This design was run with modified .lib files in place of the original ASAP7 PDK's. Gate delays, capacitances and power were changed (see the excerpt below), so these are not the results of the original ASAP7. The PDK's .lef, .gds and wire RC files are unchanged.

==> config.mk <==
export PLATFORM = asap7
export DESIGN_NAME = oled_spi_stream
export DESIGN_NICKNAME = d
export VERILOG_FILES = /design/src/rtl/oled_spi_stream.sv
export SDC_FILE = /design/constraint.sdc
export NUM_CORES = 1
export LEC_CHECK = 0
export BC_NLDM_LIB_FILES = /design/modified/asap7sc7p5t_AO_RVT_FF_nldm_211120.lib /design/modified/asap7sc7p5t_INVBUF_RVT_FF_nldm_220122.lib /design/modified/asap7sc7p5t_OA_RVT_FF_nldm_211120.lib /design/modified/asap7sc7p5t_SIMPLE_RVT_FF_nldm_211120.lib /design/modified/asap7sc7p5t_SEQ_RVT_FF_nldm_220123.lib
export BUFFER_PORTS_ARGS = -buffer_cell BUFx2_ASAP7_75t_R
export CORE_MARGIN = 1
export CORE_UTILIZATION = 32
export CORNER = BC
export DETAILED_ROUTE_END_ITERATION = 7
export PLACE_DENSITY = 0.46
export SYNTH_ARGS = -nofsm -noshare
export SYNTH_HDL_FRONTEND = slang
export SYNTH_SLANG_ARGS = --single-unit
==> constraint.sdc <==
# times in ps, capacitances in fF
create_clock -name CLK -period 140 [get_ports CLK]
set_input_delay 21 -clock CLK [delete_from_list [all_inputs] [get_ports CLK]]
set_output_delay 21 -clock CLK [all_outputs]
set_load 2 [all_outputs]
==> src/rtl/oled_spi_stream.sv <==
// SPI byte streamer for the OLED path: a small byte FIFO feeding a CS/SCLK/SDIN/DC serializer.
// Optional build macro OLED_SPI_CS_PER_BYTE_EN: release CS (HOLD -> GAP -> IDLE) after every byte.
module oled_spi_stream #(
    parameter int CLK_DIV    = 4,
    parameter int FIFO_DEPTH = 4,
    parameter int CS_GAP     = 2
) (
    input  logic                              CLK,
    input  logic                              RST,
    input  logic                              IN_VALID,
    output logic                              IN_READY,
    input  logic [7:0]                        IN_DATA,
    input  logic                              IN_DC,
    output logic                              BUSY,
    output logic [$clog2(FIFO_DEPTH+1)-1:0]   FIFO_LEVEL,
    output logic                              CS,
    output logic                              SCLK,
    output logic                              SDIN,
    output logic                              DC
);

    localparam int PTR_W   = $clog2(FIFO_DEPTH);
    localparam int LVL_W   = $clog2(FIFO_DEPTH + 1);
    localparam int CNT_MAX = (CLK_DIV > CS_GAP) ? CLK_DIV : CS_GAP;
    localparam int CNT_W   = (CNT_MAX > 1) ? $clog2(CNT_MAX) : 1;
    localparam logic [CNT_W-1:0] DIV_LAST = CNT_W'(CLK_DIV - 1);
    localparam logic [CNT_W-1:0] GAP_LAST = CNT_W'(CS_GAP - 1);

    typedef enum logic [2:0] {
        S_IDLE,
        S_SETUP,
        S_SHIFT,
        S_HOLD,
        S_GAP
    } state_t;

    // FIFO storage: {dc, data} per entry
    logic [8:0]       mem_q [FIFO_DEPTH];
    logic [PTR_W-1:0] wr_ptr_q, wr_ptr_d;
    logic [PTR_W-1:0] rd_ptr_q, rd_ptr_d;
    logic [LVL_W-1:0] level_q, level_d;
    logic             full, empty, push, pop;
    logic [8:0]       head;

    state_t           state_q, state_d;
    logic [CNT_W-1:0] cnt_q, cnt_d;
    logic [2:0]       bit_q, bit_d;
    logic             high_q, high_d;
    logic [7:0]       byte_q, byte_d;
    logic             cs_q, cs_d;
    logic             sclk_q, sclk_d;
    logic             sdin_q, sdin_d;
    logic             dc_q, dc_d;

    assign full     = (level_q == LVL_W'(FIFO_DEPTH));
    assign empty    = (level_q == '0);
    assign IN_READY = !RST && !full;
    assign push     = IN_VALID && IN_READY;
    assign head     = mem_q[rd_ptr_q];

    always_ff @(posedge CLK) begin
        if (push) begin
            mem_q[wr_ptr_q] <= {IN_DC, IN_DATA};
        end
    end

    // A same-cycle push and pop leave the level unchanged; readiness never looks at pop.
    always_comb begin
        wr_ptr_d = wr_ptr_q + PTR_W'(push);
        rd_ptr_d = rd_ptr_q + PTR_W'(pop);
        level_d  = level_q;
        case ({push, pop})
            2'b10:   level_d = level_q + LVL_W'(1);
            2'b01:   level_d = level_q - LVL_W'(1);
            default: level_d = level_q;
        endcase
    end

    always_comb begin
        state_d = state_q;
        cnt_d   = cnt_q;
        bit_d   = bit_q;
        high_d  = high_q;
        byte_d  = byte_q;
        cs_d    = cs_q;
        sclk_d  = sclk_q;
        sdin_d  = sdin_q;
        dc_d    = dc_q;
        pop     = 1'b0;
        case (state_q)
            S_IDLE: begin
                if (!empty) begin
                    pop     = 1'b1;
                    byte_d  = head[7:0];
                    dc_d    = head[8];
                    sdin_d  = head[7];
                    cs_d    = 1'b0;
                    sclk_d  = 1'b1;
                    cnt_d   = '0;
                    state_d = S_SETUP;
                end
            end
            S_SETUP: begin
                if (cnt_q == DIV_LAST) begin
                    cnt_d   = '0;
                    bit_d   = 3'd7;
                    high_d  = 1'b0;
                    sclk_d  = 1'b0;
                    state_d = S_SHIFT;
                end else begin
                    cnt_d = cnt_q + CNT_W'(1);
                end
            end
            S_SHIFT: begin
                if (cnt_q != DIV_LAST) begin
                    cnt_d = cnt_q + CNT_W'(1);
                end else begin
                    cnt_d = '0;
                    if (!high_q) begin
                        high_d = 1'b1;
                        sclk_d = 1'b1;
                    end else if (bit_q != 3'd0) begin
                        // next bit is presented at the falling edge
                        bit_d  = bit_q - 3'd1;
                        sdin_d = byte_q[bit_q - 3'd1];
                        high_d = 1'b0;
                        sclk_d = 1'b0;
                    end else begin
`ifdef OLED_SPI_CS_PER_BYTE_EN
                        state_d = S_HOLD;
`else
                        if (!empty) begin
                            pop    = 1'b1;
                            byte_d = head[7:0];
                            dc_d   = head[8];
                            sdin_d = head[7];
                            bit_d  = 3'd7;
                            high_d = 1'b0;
                            sclk_d = 1'b0;
                        end else begin
                            state_d = S_HOLD;
                        end
`endif
                    end
                end
            end
            S_HOLD: begin
                if (cnt_q == DIV_LAST) begin
                    cnt_d   = '0;
                    cs_d    = 1'b1;
                    state_d = S_GAP;
                end else begin
                    cnt_d = cnt_q + CNT_W'(1);
                end
            end
            S_GAP: begin
                if (cnt_q == GAP_LAST) begin
                    cnt_d   = '0;
                    state_d = S_IDLE;
                end else begin
                    cnt_d = cnt_q + CNT_W'(1);
                end
            end
            default: state_d = S_IDLE;
        endcase
    end

    always_ff @(posedge CLK) begin
        if (RST) begin
            wr_ptr_q <= '0;
            rd_ptr_q <= '0;
            level_q  <= '0;
            state_q  <= S_IDLE;
            cnt_q    <= '0;
            bit_q    <= 3'd7;
            high_q   <= 1'b0;
            byte_q   <= '0;
            cs_q     <= 1'b1;
            sclk_q   <= 1'b1;
            sdin_q   <= 1'b0;
            dc_q     <= 1'b0;
        end else begin
            wr_ptr_q <= wr_ptr_d;
            rd_ptr_q <= rd_ptr_d;
            level_q  <= level_d;
            state_q  <= state_d;
            cnt_q    <= cnt_d;
            bit_q    <= bit_d;
            high_q   <= high_d;
            byte_q   <= byte_d;
            cs_q     <= cs_d;
            sclk_q   <= sclk_d;
            sdin_q   <= sdin_d;
            dc_q     <= dc_d;
        end
    end

    assign BUSY       = (state_q != S_IDLE) || !empty;
    assign FIFO_LEVEL = level_q;
    assign CS         = cs_q;
    assign SCLK       = sclk_q;
    assign SDIN       = sdin_q;
    assign DC         = dc_q;

endmodule

==> asap7_excerpts/config.mk <==
# Some lines of asap7/config.mk
# The design's config.mk overrides what is set with ?=.
export DONT_USE_CELLS          = *x1p*_ASAP7* *xp*_ASAP7*
export DONT_USE_CELLS          += SDF* ICG*
export PLACE_DENSITY ?= 0.60
export MIN_ROUTING_LAYER       ?= M2
export MIN_CLK_ROUTING_LAYER   ?= M4
export MAX_ROUTING_LAYER       ?= M7
==> asap7_excerpts/tech.lef <==
# Some lines of asap7/lef/asap7_tech_1x_201209.lef
LAYER M2
  TYPE ROUTING ;
  DIRECTION HORIZONTAL ;
  WIDTH 0.018 ;
  PITCH 0.045 0.036 ;
END M2
LAYER M3
  TYPE ROUTING ;
  DIRECTION VERTICAL ;
  PITCH 0.036 ;
  WIDTH 0.018 ;
END M3
LAYER M4
  TYPE ROUTING ;
  DIRECTION HORIZONTAL ;
  PITCH 0.048 ;
  WIDTH 0.024 ;
END M4
LAYER M5
  TYPE ROUTING ;
  DIRECTION VERTICAL ;
  PITCH 0.048 ;
  WIDTH 0.024 ;
END M5
LAYER M6
  TYPE ROUTING ;
  DIRECTION HORIZONTAL ;
  PITCH 0.064 ;
  WIDTH 0.032 ;
END M6
LAYER M7
  TYPE ROUTING ;
  DIRECTION VERTICAL ;
  PITCH 0.064 ;
  WIDTH 0.032 ;
  TYPE ROUTING ;
  DIRECTION VERTICAL ;
END M7
# Some lines of asap7/lef/asap7sc7p5t_28_R_1x_220121a.lef
SITE asap7sc7p5t
  CLASS CORE ;
  SIZE 0.054 BY 0.270 ;
END asap7sc7p5t
==> asap7_excerpts/setRC.tcl <==
# Some lines of asap7/setRC.tcl
# Resistance in kohm and capacitance in fF, per um of wire. Final timing uses extracted values instead.
set_layer_rc -layer M2 -resistance 4.62311E-02 -capacitance 1.84542E-01
set_layer_rc -layer M3 -resistance 3.63251E-02 -capacitance 1.53955E-01
set_layer_rc -layer M4 -resistance 2.03083E-02 -capacitance 1.89434E-01
set_layer_rc -layer M5 -resistance 1.93005E-02 -capacitance 1.71593E-01
set_layer_rc -layer M6 -resistance 1.18619E-02 -capacitance 1.76146E-01
set_layer_rc -layer M7 -resistance 1.25311E-02 -capacitance 1.47030E-01
set_wire_rc -signal -resistance 3.23151E-02 -capacitance 1.73323E-01
set_wire_rc -clock -resistance 5.13971E-02 -capacitance 1.44549E-01
==> asap7_excerpts/modified/cells.lib <==
/* modified .lib (not the original values) */
/* An excerpt, not the whole library; the values are the modified ones that the flow read. It holds,
   for a selection of cell families, the type with the most instances after synthesis. Some cells of
   the worst setup path after synthesis are included. Some of that path's arcs have their delay
   table, with only the index points near the path's slews and loads. Where several tables fit an
   arc's edges, the slowest sets its delay; tables that set no delay on this path are left out.
   Further tables are examples, with their first few index points only. Units and nominal
   conditions, the same in each file, are given once. Everything else is left out. */
/* /design/modified/asap7sc7p5t_AO_RVT_FF_nldm_211120.lib (modified) */
library (asap7sc7p5t_AO_RVT_FF_nldm_211120) {
  delay_model : table_lookup;
  capacitive_load_unit (1,ff);
  leakage_power_unit : "1pW";
  time_unit : "1ps";
  voltage_unit : "1V";
  nom_voltage : 0.77;
  lu_table_template (delay_template_7x7_x1) {
    variable_1 : input_net_transition;
    variable_2 : total_output_net_capacitance;
  }
  power_lut_template (power_template_7x7_x1) {
    variable_1 : input_transition_time;
    variable_2 : total_output_net_capacitance;
  }
  cell (AO21x1_ASAP7_75t_R) {
    area : 0.08748;
    leakage_power () {
      value : 95.1375;
    }
    pin (Y) {
      direction : output;
      function : "(A1 * A2) + (B)";
      timing () {
        related_pin : "A1";
        timing_sense : positive_unate;
        timing_type : combinational;
        cell_rise (delay_template_7x7_x1) {
          index_1 ("5, 10, 20");
          index_2 ("0.72, 1.44, 2.88");
          values ( \
            "7.62941, 9.03687, 11.5579", \
            "8.17265, 9.58241, 12.1", \
            "9.07209, 10.5076, 13.0521" \
          );
        }
      }
      internal_power () {
        related_pin : "B";
        when : "(!A1 * !A2)";
        rise_power (power_template_7x7_x1) {
          index_1 ("5, 10");
          index_2 ("0.72, 1.44");
          values ( \
            "0.0896854, 0.0939046", \
            "0.085379, 0.0888509" \
          );
        }
      }
    }
    pin (A1) {
      direction : input;
      capacitance : 0.564207;
    }
    pin (A2) {
      direction : input;
      capacitance : 0.577097;
    }
    pin (B) {
      direction : input;
      capacitance : 0.577361;
    }
  }
}
/* /design/modified/asap7sc7p5t_INVBUF_RVT_FF_nldm_220122.lib (modified) */
library (asap7sc7p5t_INVBUF_RVT_FF_nldm_211120) {
  lu_table_template (delay_template_7x7_x1) {
    variable_1 : input_net_transition;
    variable_2 : total_output_net_capacitance;
  }
  cell (BUFx2_ASAP7_75t_R) {
    area : 0.0729;
    leakage_power () {
      value : 173.957;
    }
    pin (Y) {
      direction : output;
      function : "A";
    }
    pin (A) {
      direction : input;
      capacitance : 0.565501;
    }
  }
  cell (BUFx6f_ASAP7_75t_R) {
    area : 0.1458;
    pin (Y) {
      direction : output;
      function : "A";
      timing () {
        related_pin : "A";
        timing_sense : positive_unate;
        timing_type : combinational;
        cell_fall (delay_template_7x7_x1) {
          index_1 ("5, 10");
          index_2 ("5.76, 11.52, 23.04");
          values ( \
            "11.432, 13.789, 17.9702", \
            "12.8863, 15.2607, 19.4335" \
          );
        }
      }
    }
    pin (A) {
      direction : input;
      capacitance : 1.3065;
    }
  }
  cell (INVx1_ASAP7_75t_R) {
    area : 0.04374;
    leakage_power () {
      value : 61.9708;
    }
    pin (Y) {
      direction : output;
      function : "!A";
      timing () {
        related_pin : "A";
        timing_sense : negative_unate;
        timing_type : combinational;
        cell_rise (delay_template_7x7_x1) {
          index_1 ("5, 10, 20");
          index_2 ("0.72, 1.44, 2.88");
          values ( \
            "4.11845, 5.68443, 8.75088", \
            "5.29046, 7.01793, 10.0706", \
            "6.94907, 9.24368, 12.8594" \
          );
        }
      }
    }
    pin (A) {
      direction : input;
      capacitance : 0.690553;
    }
  }
}
/* /design/modified/asap7sc7p5t_OA_RVT_FF_nldm_211120.lib (modified) */
library (asap7sc7p5t_OA_RVT_FF_nldm_211120) {
  lu_table_template (delay_template_7x7_x1) {
    variable_1 : input_net_transition;
    variable_2 : total_output_net_capacitance;
  }
  power_lut_template (power_template_7x7_x1) {
    variable_1 : input_transition_time;
    variable_2 : total_output_net_capacitance;
  }
  cell (OA211x2_ASAP7_75t_R) {
    area : 0.11664;
    leakage_power () {
      value : 131.844;
    }
    pin (Y) {
      direction : output;
      function : "(A1 * B * C) + (A2 * B * C)";
      timing () {
        related_pin : "B";
        timing_sense : positive_unate;
        timing_type : combinational;
        when : "(A1 * !A2 * C)";
        cell_rise (delay_template_7x7_x1) {
          index_1 ("5, 10, 20");
          index_2 ("1.44, 2.88");
          values ( \
            "10.1925, 11.6581", \
            "10.7124, 12.1775", \
            "11.8013, 13.2667" \
          );
        }
      }
      internal_power () {
        related_pin : "C";
        when : "(!A1 * A2 * B)";
        rise_power (power_template_7x7_x1) {
          index_1 ("5, 10, 20");
          index_2 ("1.44, 2.88, 5.76");
          values ( \
            "0.176566, 0.181182, 0.188286", \
            "0.174928, 0.179388, 0.186554", \
            "0.172896, 0.176664, 0.178861" \
          );
        }
      }
    }
    pin (A1) {
      direction : input;
      capacitance : 0.568224;
    }
    pin (A2) {
      direction : input;
      capacitance : 0.59894;
    }
    pin (B) {
      direction : input;
      capacitance : 0.458868;
    }
    pin (C) {
      direction : input;
      capacitance : 0.469624;
    }
  }
}
/* /design/modified/asap7sc7p5t_SIMPLE_RVT_FF_nldm_211120.lib (modified) */
library (asap7sc7p5t_SIMPLE_RVT_FF_nldm_250407) {
  lu_table_template (delay_template_7x7) {
    variable_1 : input_net_transition;
    variable_2 : total_output_net_capacitance;
  }
  cell (AND3x4_ASAP7_75t_R) {
    area : 0.20412;
    pin (Y) {
      direction : output;
      function : "(A * B * C)";
      timing () {
        related_pin : "B";
        timing_sense : positive_unate;
        timing_type : combinational;
        cell_rise (delay_template_7x7) {
          index_1 ("5, 10");
          index_2 ("2.88, 5.76, 11.52");
          values ( \
            "14.9977, 17.1829, 20.8056", \
            "15.8438, 18.0271, 21.6508" \
          );
        }
      }
    }
    pin (A) {
      direction : input;
      capacitance : 0.83565;
    }
    pin (B) {
      direction : input;
      capacitance : 0.801347;
    }
    pin (C) {
      direction : input;
      capacitance : 0.828666;
    }
  }
  cell (AND4x1_ASAP7_75t_R) {
    area : 0.10206;
    cell_leakage_power : 68.1509;
    leakage_power () {
      value : 68.1509;
    }
    pin (Y) {
      direction : output;
      function : "(A * B * C * D)";
    }
    pin (A) {
      direction : input;
      capacitance : 0.506344;
    }
    pin (B) {
      direction : input;
      capacitance : 0.472671;
    }
    pin (C) {
      direction : input;
      capacitance : 0.471325;
    }
    pin (D) {
      direction : input;
      capacitance : 0.485143;
    }
  }
  cell (NAND2x1_ASAP7_75t_R) {
    area : 0.08748;
    cell_leakage_power : 94.1994;
    leakage_power () {
      value : 94.1994;
    }
    pin (Y) {
      direction : output;
      function : "(!A) + (!B)";
      timing () {
        related_pin : "B";
        timing_sense : negative_unate;
        timing_type : combinational;
        cell_rise (delay_template_7x7) {
          index_1 ("5, 10");
          index_2 ("0.72, 1.44");
          values ( \
            "4.42302, 5.90158", \
            "5.54075, 7.04064" \
          );
        }
      }
    }
    pin (A) {
      direction : input;
      capacitance : 1.13293;
    }
    pin (B) {
      direction : input;
      capacitance : 1.13458;
    }
  }
  cell (NOR2x1_ASAP7_75t_R) {
    area : 0.08748;
    cell_leakage_power : 61.9284;
    leakage_power () {
      value : 61.9284;
    }
    pin (Y) {
      direction : output;
      function : "(!A * !B)";
    }
    pin (A) {
      direction : input;
      capacitance : 0.784397;
    }
    pin (B) {
      direction : input;
      capacitance : 0.795017;
    }
  }
  cell (NOR3x2_ASAP7_75t_R) {
    area : 0.2916;
    pin (Y) {
      direction : output;
      function : "(!A * !B * !C)";
      timing () {
        related_pin : "C";
        timing_sense : negative_unate;
        timing_type : combinational;
        cell_fall (delay_template_7x7) {
          index_1 ("5, 10");
          index_2 ("1.44, 2.88, 5.76");
          values ( \
            "8.80054, 10.5671, 13.9178", \
            "10.1731, 11.9548, 15.3204" \
          );
        }
      }
    }
    pin (A) {
      direction : input;
      capacitance : 2.08834;
    }
    pin (B) {
      direction : input;
      capacitance : 2.04152;
    }
    pin (C) {
      direction : input;
      capacitance : 1.89495;
    }
  }
  cell (OR3x1_ASAP7_75t_R) {
    area : 0.08748;
    cell_leakage_power : 107.026;
    leakage_power () {
      value : 107.026;
    }
    pin (Y) {
      direction : output;
      function : "(A) + (B) + (C)";
      timing () {
        related_pin : "C";
        timing_sense : positive_unate;
        timing_type : combinational;
        cell_fall (delay_template_7x7) {
          index_1 ("10, 20");
          index_2 ("0.72, 1.44, 2.88");
          values ( \
            "16.7123, 18.7909, 22.24", \
            "18.0915, 20.1605, 23.6113" \
          );
        }
      }
    }
    pin (A) {
      direction : input;
      capacitance : 0.45105;
    }
    pin (B) {
      direction : input;
      capacitance : 0.423099;
    }
    pin (C) {
      direction : input;
      capacitance : 0.445925;
    }
  }
  cell (XNOR2x2_ASAP7_75t_R) {
    area : 0.16038;
    cell_leakage_power : 189.869;
    leakage_power () {
      value : 189.869;
    }
    pin (Y) {
      direction : output;
      function : "(A * B) + (!A * !B)";
      timing () {
        related_pin : "A";
        timing_sense : non_unate;
        timing_type : combinational;
        cell_rise (delay_template_7x7) {
          index_1 ("5, 10, 20");
          index_2 ("1.44, 2.88");
          values ( \
            "18.8691, 20.9325", \
            "19.9205, 21.9888", \
            "21.7607, 23.8263" \
          );
        }
      }
    }
    pin (A) {
      direction : input;
      capacitance : 0.952371;
    }
    pin (B) {
      direction : input;
      capacitance : 0.892619;
    }
  }
}
/* /design/modified/asap7sc7p5t_SEQ_RVT_FF_nldm_220123.lib (modified) */
library (asap7sc7p5t_SEQ_RVT_FF_nldm_220123) {
  lu_table_template (delay_template_7x7) {
    variable_1 : input_net_transition;
    variable_2 : total_output_net_capacitance;
  }
  power_lut_template (passive_power_template_7x1) {
    variable_1 : input_transition_time;
  }
  cell (DFFHQNx1_ASAP7_75t_R) {
    area : 0.2916;
    leakage_power () {
      value : 189.879;
    }
    pin (QN) {
      direction : output;
      function : "IQN";
      timing () {
        related_pin : "CLK";
        timing_sense : non_unate;
        timing_type : rising_edge;
        cell_rise (delay_template_7x7) {
          index_1 ("5, 10");
          index_2 ("0.72, 1.44");
          values ( \
            "17.215, 18.914", \
            "18.0172, 19.6958" \
          );
        }
      }
    }
    pin (CLK) {
      direction : input;
      capacitance : 0.401948;
      internal_power () {
        when : "(!D * !QN)";
        fall_power (passive_power_template_7x1) {
          index_1 ("5, 10");
          values ( \
            "0.664244, 0.658882" \
          );
        }
      }
    }
    pin (D) {
      direction : input;
      capacitance : 0.478439;
    }
    ff (IQN,IQNN) {
      clocked_on : "CLK";
      next_state : "!D";
    }
  }
}
The following results are with the modified .lib, not the original.
* Word level (Yosys, flattened, before mapping) *
Memories as Yosys holds them, arrays and structs flattened. A register that Yosys moved wholly into a read port is not among the register bits.
Index checks and enable logic that the tools add are counted.

word-level totals
  bits of input ports = 12
  RAM bits = 36
  memories = 1
  flip-flop bits (word level) = 28
  bits in latches = 0
  ROM bits = 0

operators by class
  reductions and logical operators = 25
  multiplexer cells = 60
  equal/unequal tests = 20
  multiply operators = 0
  add/subtract/negate cells = 6
  order comparisons = 1
  shifts and indexed selects = 0
  divide/modulo/power cells = 0
  bitwise logic cells = 0

memory list
  name   depth  width  rd ports  clocked after Yosys merged registers in  wr ports  RTL line  text
  mem_q  4      9      1         1                                        1         38        logic [8:0] mem_q [FIFO_DEPTH];

operators by type and width
  cell                                                        number
  2-to-1 mux 3 bit                                            13
  2-to-1 mux 8 bit                                            4
  2-to-1 mux 1 bit                                            26
  inequality test 2 bit, second input constant                9
  case mux 8 bit (2 select lines)                             1
  case mux 3 bit (5 select lines)                             1
  case mux 3 bit (2 select lines)                             2
  2-to-1 mux 2 bit                                            5
  case mux 1 bit (2 select lines)                             5
  AND reduction 5 bit                                         2
  AND reduction 3 bit                                         3
  nonzero test 3 bit                                          3
  case mux 2 bit (4 select lines)                             1
  AND reduction 8 bit                                         1
  nonzero test 2 bit                                          4
  == test 3 x 2 -> 1 bit, second input constant               2
  == test 3 bit, second input constant                        2
  logical NOT 3 bit                                           2
  subtractor 3 x 1 -> 3 bit, second input constant            2
  adder 2 x 1 -> 2 bit                                        2
  == test 2 x 1 -> 1 bit, second input constant               2
  == test 2 bit, second input constant                        2
  less-than comparator 3 x 4 -> 1 bit, second input constant  1
  inequality test 4 bit, second input constant                1
  other kinds (13)                                            16

* Longest topological paths before layout *
  word-level depth = 8
  depth in mapped cells = 8
  depth with buffers taken out = 5

* Worst setup path after synthesis *
Ideal clock, no wire load.

  path type = register to register
  from = register bit_q[0]
  to = register byte_q[5]
  required time = 132.5 ps
  cell stages (with the launch flop) = 9
  data arrival time = 116.9 ps
  path slack = 15.6 ps
  period minus slack after synthesis = 124.4 ps
  cell sequence = DFFHQNx1 > BUFx6f > AND3x4 > NOR3x2 > OR3x1 > BUFx6f > BUFx12f > NAND2x1 > OA211x2

between the ends
  longest elaborated chain between the ends = 3

ends and longest elaborated chain
  element                          RTL line  text
  start: declaration               47        logic [2:0] bit_q, bit_d;
  start signal: assignment         188       bit_q <= bit_d;
  nonzero test 3 bit               122       end else if (bit_q != 3'd0) begin
  inequality test 2 bit (no line)  n/a
  AND reduction 4 bit (no line)    n/a
  end signal: assignment           190       byte_q <= byte_d;
  end: declaration                 49        logic [7:0] byte_q, byte_d;

Every way passes these cells.
A chain may end at the register's enable or synchronous reset.

* Worst setup path in the final report *
  from = register level_q[2] (netlist: FIFO_LEVEL[2])
  to = output BUSY

between the ends
  longest elaborated chain between the ends = 3

ends and longest elaborated chain
  element                   RTL line  text
  start: declaration        41        logic [LVL_W-1:0] level_q, level_d;
  start signal: assignment  185       level_q <= level_d;
  logical NOT 3 bit         56        assign empty = (level_q == '0);
  logical NOT 1 bit         198       assign BUSY = (state_q != S_IDLE) || !empty;
  logical OR 1 bit          198
  end: declaration          14        output logic BUSY,

Every way passes these cells.

* Cells and area after synthesis, for the excerpt's cell types *
cells by type
  library cell                   number  area of all instances (um2)
  DFFHQNx1                       64      18.662
  AO21x1                         60      5.249
  INVx1                          40      1.750
  NAND2x1                        30      2.624
  NOR2x1                         29      2.537
  OA211x2                        24      2.799
  BUFx2                          21      1.531
  AND4x1                         20      2.041
  OR3x1                          13      1.137
  XNOR2x2                        3       0.481
  BUFx6f                         2       0.292
  NOR3x2                         1       0.292
  AND3x4                         1       0.204
  types not in the excerpt (23)  80      9.200
  total                          388     48.799

* Cell delays on the worst setup path before layout *
Ideal clock, no wire load.

launch
  path type = register to register
  clock arrival at the launching flip-flop = 0.0 ps

arc by arc
  library cell  pins     transitions  slew at the input (ps)  load capacitance (fF)  cell delay (ps)  arrival at the output (ps)
  DFFHQNx1      CLK->QN  rise->rise   0.0                     1.31                   17.8             17.8
  BUFx6f        A->Y     rise->rise   8.4                     5.58                   11.9             29.7
  AND3x4        B->Y     rise->rise   7.7                     3.32                   15.8             45.5
  NOR3x2        C->Y     rise->fall   8.2                     2.98                   11.6             57.1
  OR3x1         C->Y     fall->fall   15.0                    1.30                   19.1             76.2
  BUFx6f        A->Y     fall->fall   9.3                     10.94                  14.8             91.0
  BUFx12f       A->Y     fall->fall   10.9                    6.85                   12.4             103.4
  NAND2x1       B->Y     fall->rise   6.1                     0.46                   4.1              107.5
  OA211x2       B->Y     rise->rise   6.3                     0.48                   9.3              116.9

end of the path
  data arrival time = 116.9 ps
  required time = 132.5 ps
  path slack = 15.6 ps

The following results are with the modified .lib, not the original.
==> out/qor.csv <==
stage;metric;value;unit
routing;Via density;6.53;
sta;Fin Clk Skew;2.70;ps
critical_path;slowest stage delay, CP;25;ps
power;Seq pwr share;0.386;
power;P_leak;48.4;nW
layout;Fillers;741;
critical_path;WS Path Type;flip-flop to output pin;
sta;final period utilization;0.967;
routing;routed len/inst;1.87;um
layout;Sequential Area;18.7;um2
hold_path;Worst Hold Depth;3;
synthesis;most frequent cells after synthesis;DFFHQNx1 (64), AO21x1 (60), INVx1 (40);
sta;fin. max-slew vios;0;
die;FP Rows;45;
die;Die Area;206;um2
critical_path;FF-to-FF path depth;7;
layout;share of cells above drive strength 1;0.331;
sta;Worst-Margin Slew;46.2;ps
routing;First-pass DRT Iterations;3;
power;Worst VDD drop;0.0105;V
sta;fmax;7.38;GHz
synthesis;Syn. warnings;1;
cts;Worst-path clk slew;14;ps
global_route;GRT Util Overall;0.0603;
power;power density over the cells;53200;mW/mm2
global_route;number of global-route vias before repair;3158;
power;share of total power in combinational logic;0.467;
synthesis;Synth async-reset ratio;0;
die;die width;14.3;um
critical_path;critical path depth in cells;4;
synthesis;Top FF cell, synth;DFFHQNx1;
cts;TritonCTS clock tree;built;
cts;CTS buffer count;9;
outcome;outcome;complete, no violations;
power;P_int;1.89;mW
die;Starting Density;0.326;
synthesis;Seq/Total Area, Yosys;0.382;
place;HPWL after DPL;682;um
critical_path;Top Family by Delay on Critical Path;buffers and inverters;
sta;Finish-stage setup viols;0;
place;Setup WS pre-CTS;14.4;ps
critical_path;CP max-delay cell;DFFHQNx2;
synthesis;Synth top area share;0.382;
cts;CTS sink cnt;64;
cts;Clock Latency Late Sink;39;ps
cts;CTS max path bufs;2;
layout;Area growth syn-to-layout;12.9;%
synthesis;syn_area_per_cell;0.126;um2
sta;setup ws final;4.57;ps
layout;final instance area;55.1;um2
routing;final WL;975;um
power;sw frac;0.356;
critical_path;Worst setup SP type;flip-flop;
place;placed instance area;52.3;um2
power;clock power share;0.146;
synthesis;syn nets;400;
routing;DR iter-0 viols;55;
synthesis;Post-Synthesis Cells;388;
critical_path;Buf/Inv on CP;2;
layout;Multi-input gate area;26.1;um2
cts;H-tree Lvls;3;
layout;ant diodes;0;
routing;antenna viol nets, final;0;
synthesis;Synth area leaders;DFFHQNx1 (38%), AO21x1 (11%), OA211x2 (5.7%), NAND2x1 (5.4%), NOR2x1 (5.2%);
run;total of max-cap violations;0;
synthesis;cell area after synthesis;48.8;um2
die;Placeable Area;150;um2
sta;min Tclk post-route;135;ps
critical_path;CP max FO;5;
place;IO Port Bufs;20;
synthesis;area leader, netlist;DFFHQNx1;
critical_path;CP Capture Type;output pin;
critical_path;CP required;119;ps
global_route;largest net degree at the start of global routing;23;
synthesis;leading cell type by number of instances after synthesis;DFFHQNx1;
power;sw power;1.04;mW
global_route;total gr overflow;0;
die;Die Ht;14.3;um
cts;CTS root buffer;BUFx4;
synthesis;synthesis-stage register bit count;64;
place;GP Congestion;0.541;
synthesis;post-synth cell types;36;
layout;post-layout net count;439;
critical_path;worst path arrival time;114;ps
die;IO Pins;21;
hold_path;Hold Path Class;input pin to flip-flop;
routing;drt drc;0;
routing;routed vias;3408;
global_route;first-pass GRT wire length;1570;um
sta;Final Hold Fails;0;
sta;slew margin rel.;0.856;
critical_path;CP Cell Sequence;AND3x4 > BUFx3 > NAND2x1 > BUFx2;
==> power groups by stage <==
stage / clock network, mW / registers, mW / logic, mW
global placement: 0 / 1.16 / 1.29
global route: 0.463 / 1.15 / 1.45
finish: 0.428 / 1.13 / 1.37
detailed placement: 0 / 1.16 / 1.29
CTS: 0.436 / 1.14 / 1.31
floorplan: 0 / 1.11 / 1.19
==> worst register-to-register path: stages, from the launching register on <==
cell and delay, ps:
DFFHQNx2 25, BUFx3 14, NAND2x1 7, OA211x2 15, AND3x1 29, BUFx6f 18
NOR2x1 10, AO21x1 9
==> through the flow <==
stage,cells,hold slack (ps),utilization,TNS (ps),power [mW]
global placement,490,17.2,0.350,0,2.45
global route,522,2.24,0.368,-0.0832,3.06
CTS,515,4.00,0.364,0,2.89
finish,522,4.90,0.368,0,2.93
detailed placement,490,17.4,0.350,0,2.45
floorplan,388,16.5,-,0,2.30
==> kinds of logic (layout without fill, tap and decap cells) <==
logic type	count (synthesis)	after routing	synth area share
AOI/OAI and AO/OA	113	113	0.246
xor gates and xnor gates	5	5	0.0164
buffers and inverters	68	112	0.0857
DFF	64	64	0.382
and+or+nand+nor	138	138	0.269
==> placed cells by master, fill, tap and decap left out, drive strengths merged, types with 3 or more instances in the layout <==
cell type,netlist,routed
AND2,11,11
AND3,11,11
AND4,21,21
AO21,60,60
AO211,3,3
AOI211,3,3
BUF,28,66
DFFHQN,64,64
INV,40,46
NAND2,31,31
NOR2,29,29
NOR3,3,3
OA21,10,10
OA211,24,24
OAI21,6,6
OR2,9,9
OR3,13,13
OR4,6,6
OR5,3,3
XNOR2,3,3
==> routing by layer <==
| layer | wire length, um | vias to the layer above | GRT usage |
|---|---|---|---|
| M7 | 0 | - | 0 |
| M1 | - | 1423 | - |
| M4 | 54 | 24 | 0.0219 |
| M5 | 23 | 0 | 0.0198 |
| M2 | 431 | 1851 | 0.137 |
| M3 | 465 | 110 | 0.115 |
| M6 | 0 | 0 | 0 |
==> repair_timing <==
item,CTS,global route
endpoints found under the setup margin,1,1
hold endpoints to repair,18,0
gates resized for setup,4,2
pin swaps,0,1
setup buffers,0,7
hold buffers,9,0
==> flip-flops by register name, indices dropped and copies added (netlist names), 2 cells and up <==
register and count:
state_q 3, mem_q 36, cnt_q 2, rd_ptr_q 2
byte_q 8, FIFO_LEVEL 3, bit_q 3, wr_ptr_q 2
==> layout make-up <==
class	count	area share
timing repair buffer	56	0.0839
tap	90	0.0476
multi-input combinational	256	0.473
sequential	64	0.339
inverter	40	0.0317
clock inverter	6	0.00635
clock buffer	10	0.0180
==> worst paths after layout <==
check | from | to | slack [ps]
worst max-delay path | FIFO_LEVEL[2] | BUSY | 5
worst min-delay path | IN_DATA[3] | mem_q[2][3] | 5
worst min register to register | mem_q[2][7] | mem_q[2][7] | 17
worst max register to register | FIFO_LEVEL[1] | mem_q[1][7] | 10
Power figures use the tool's default switching activity.
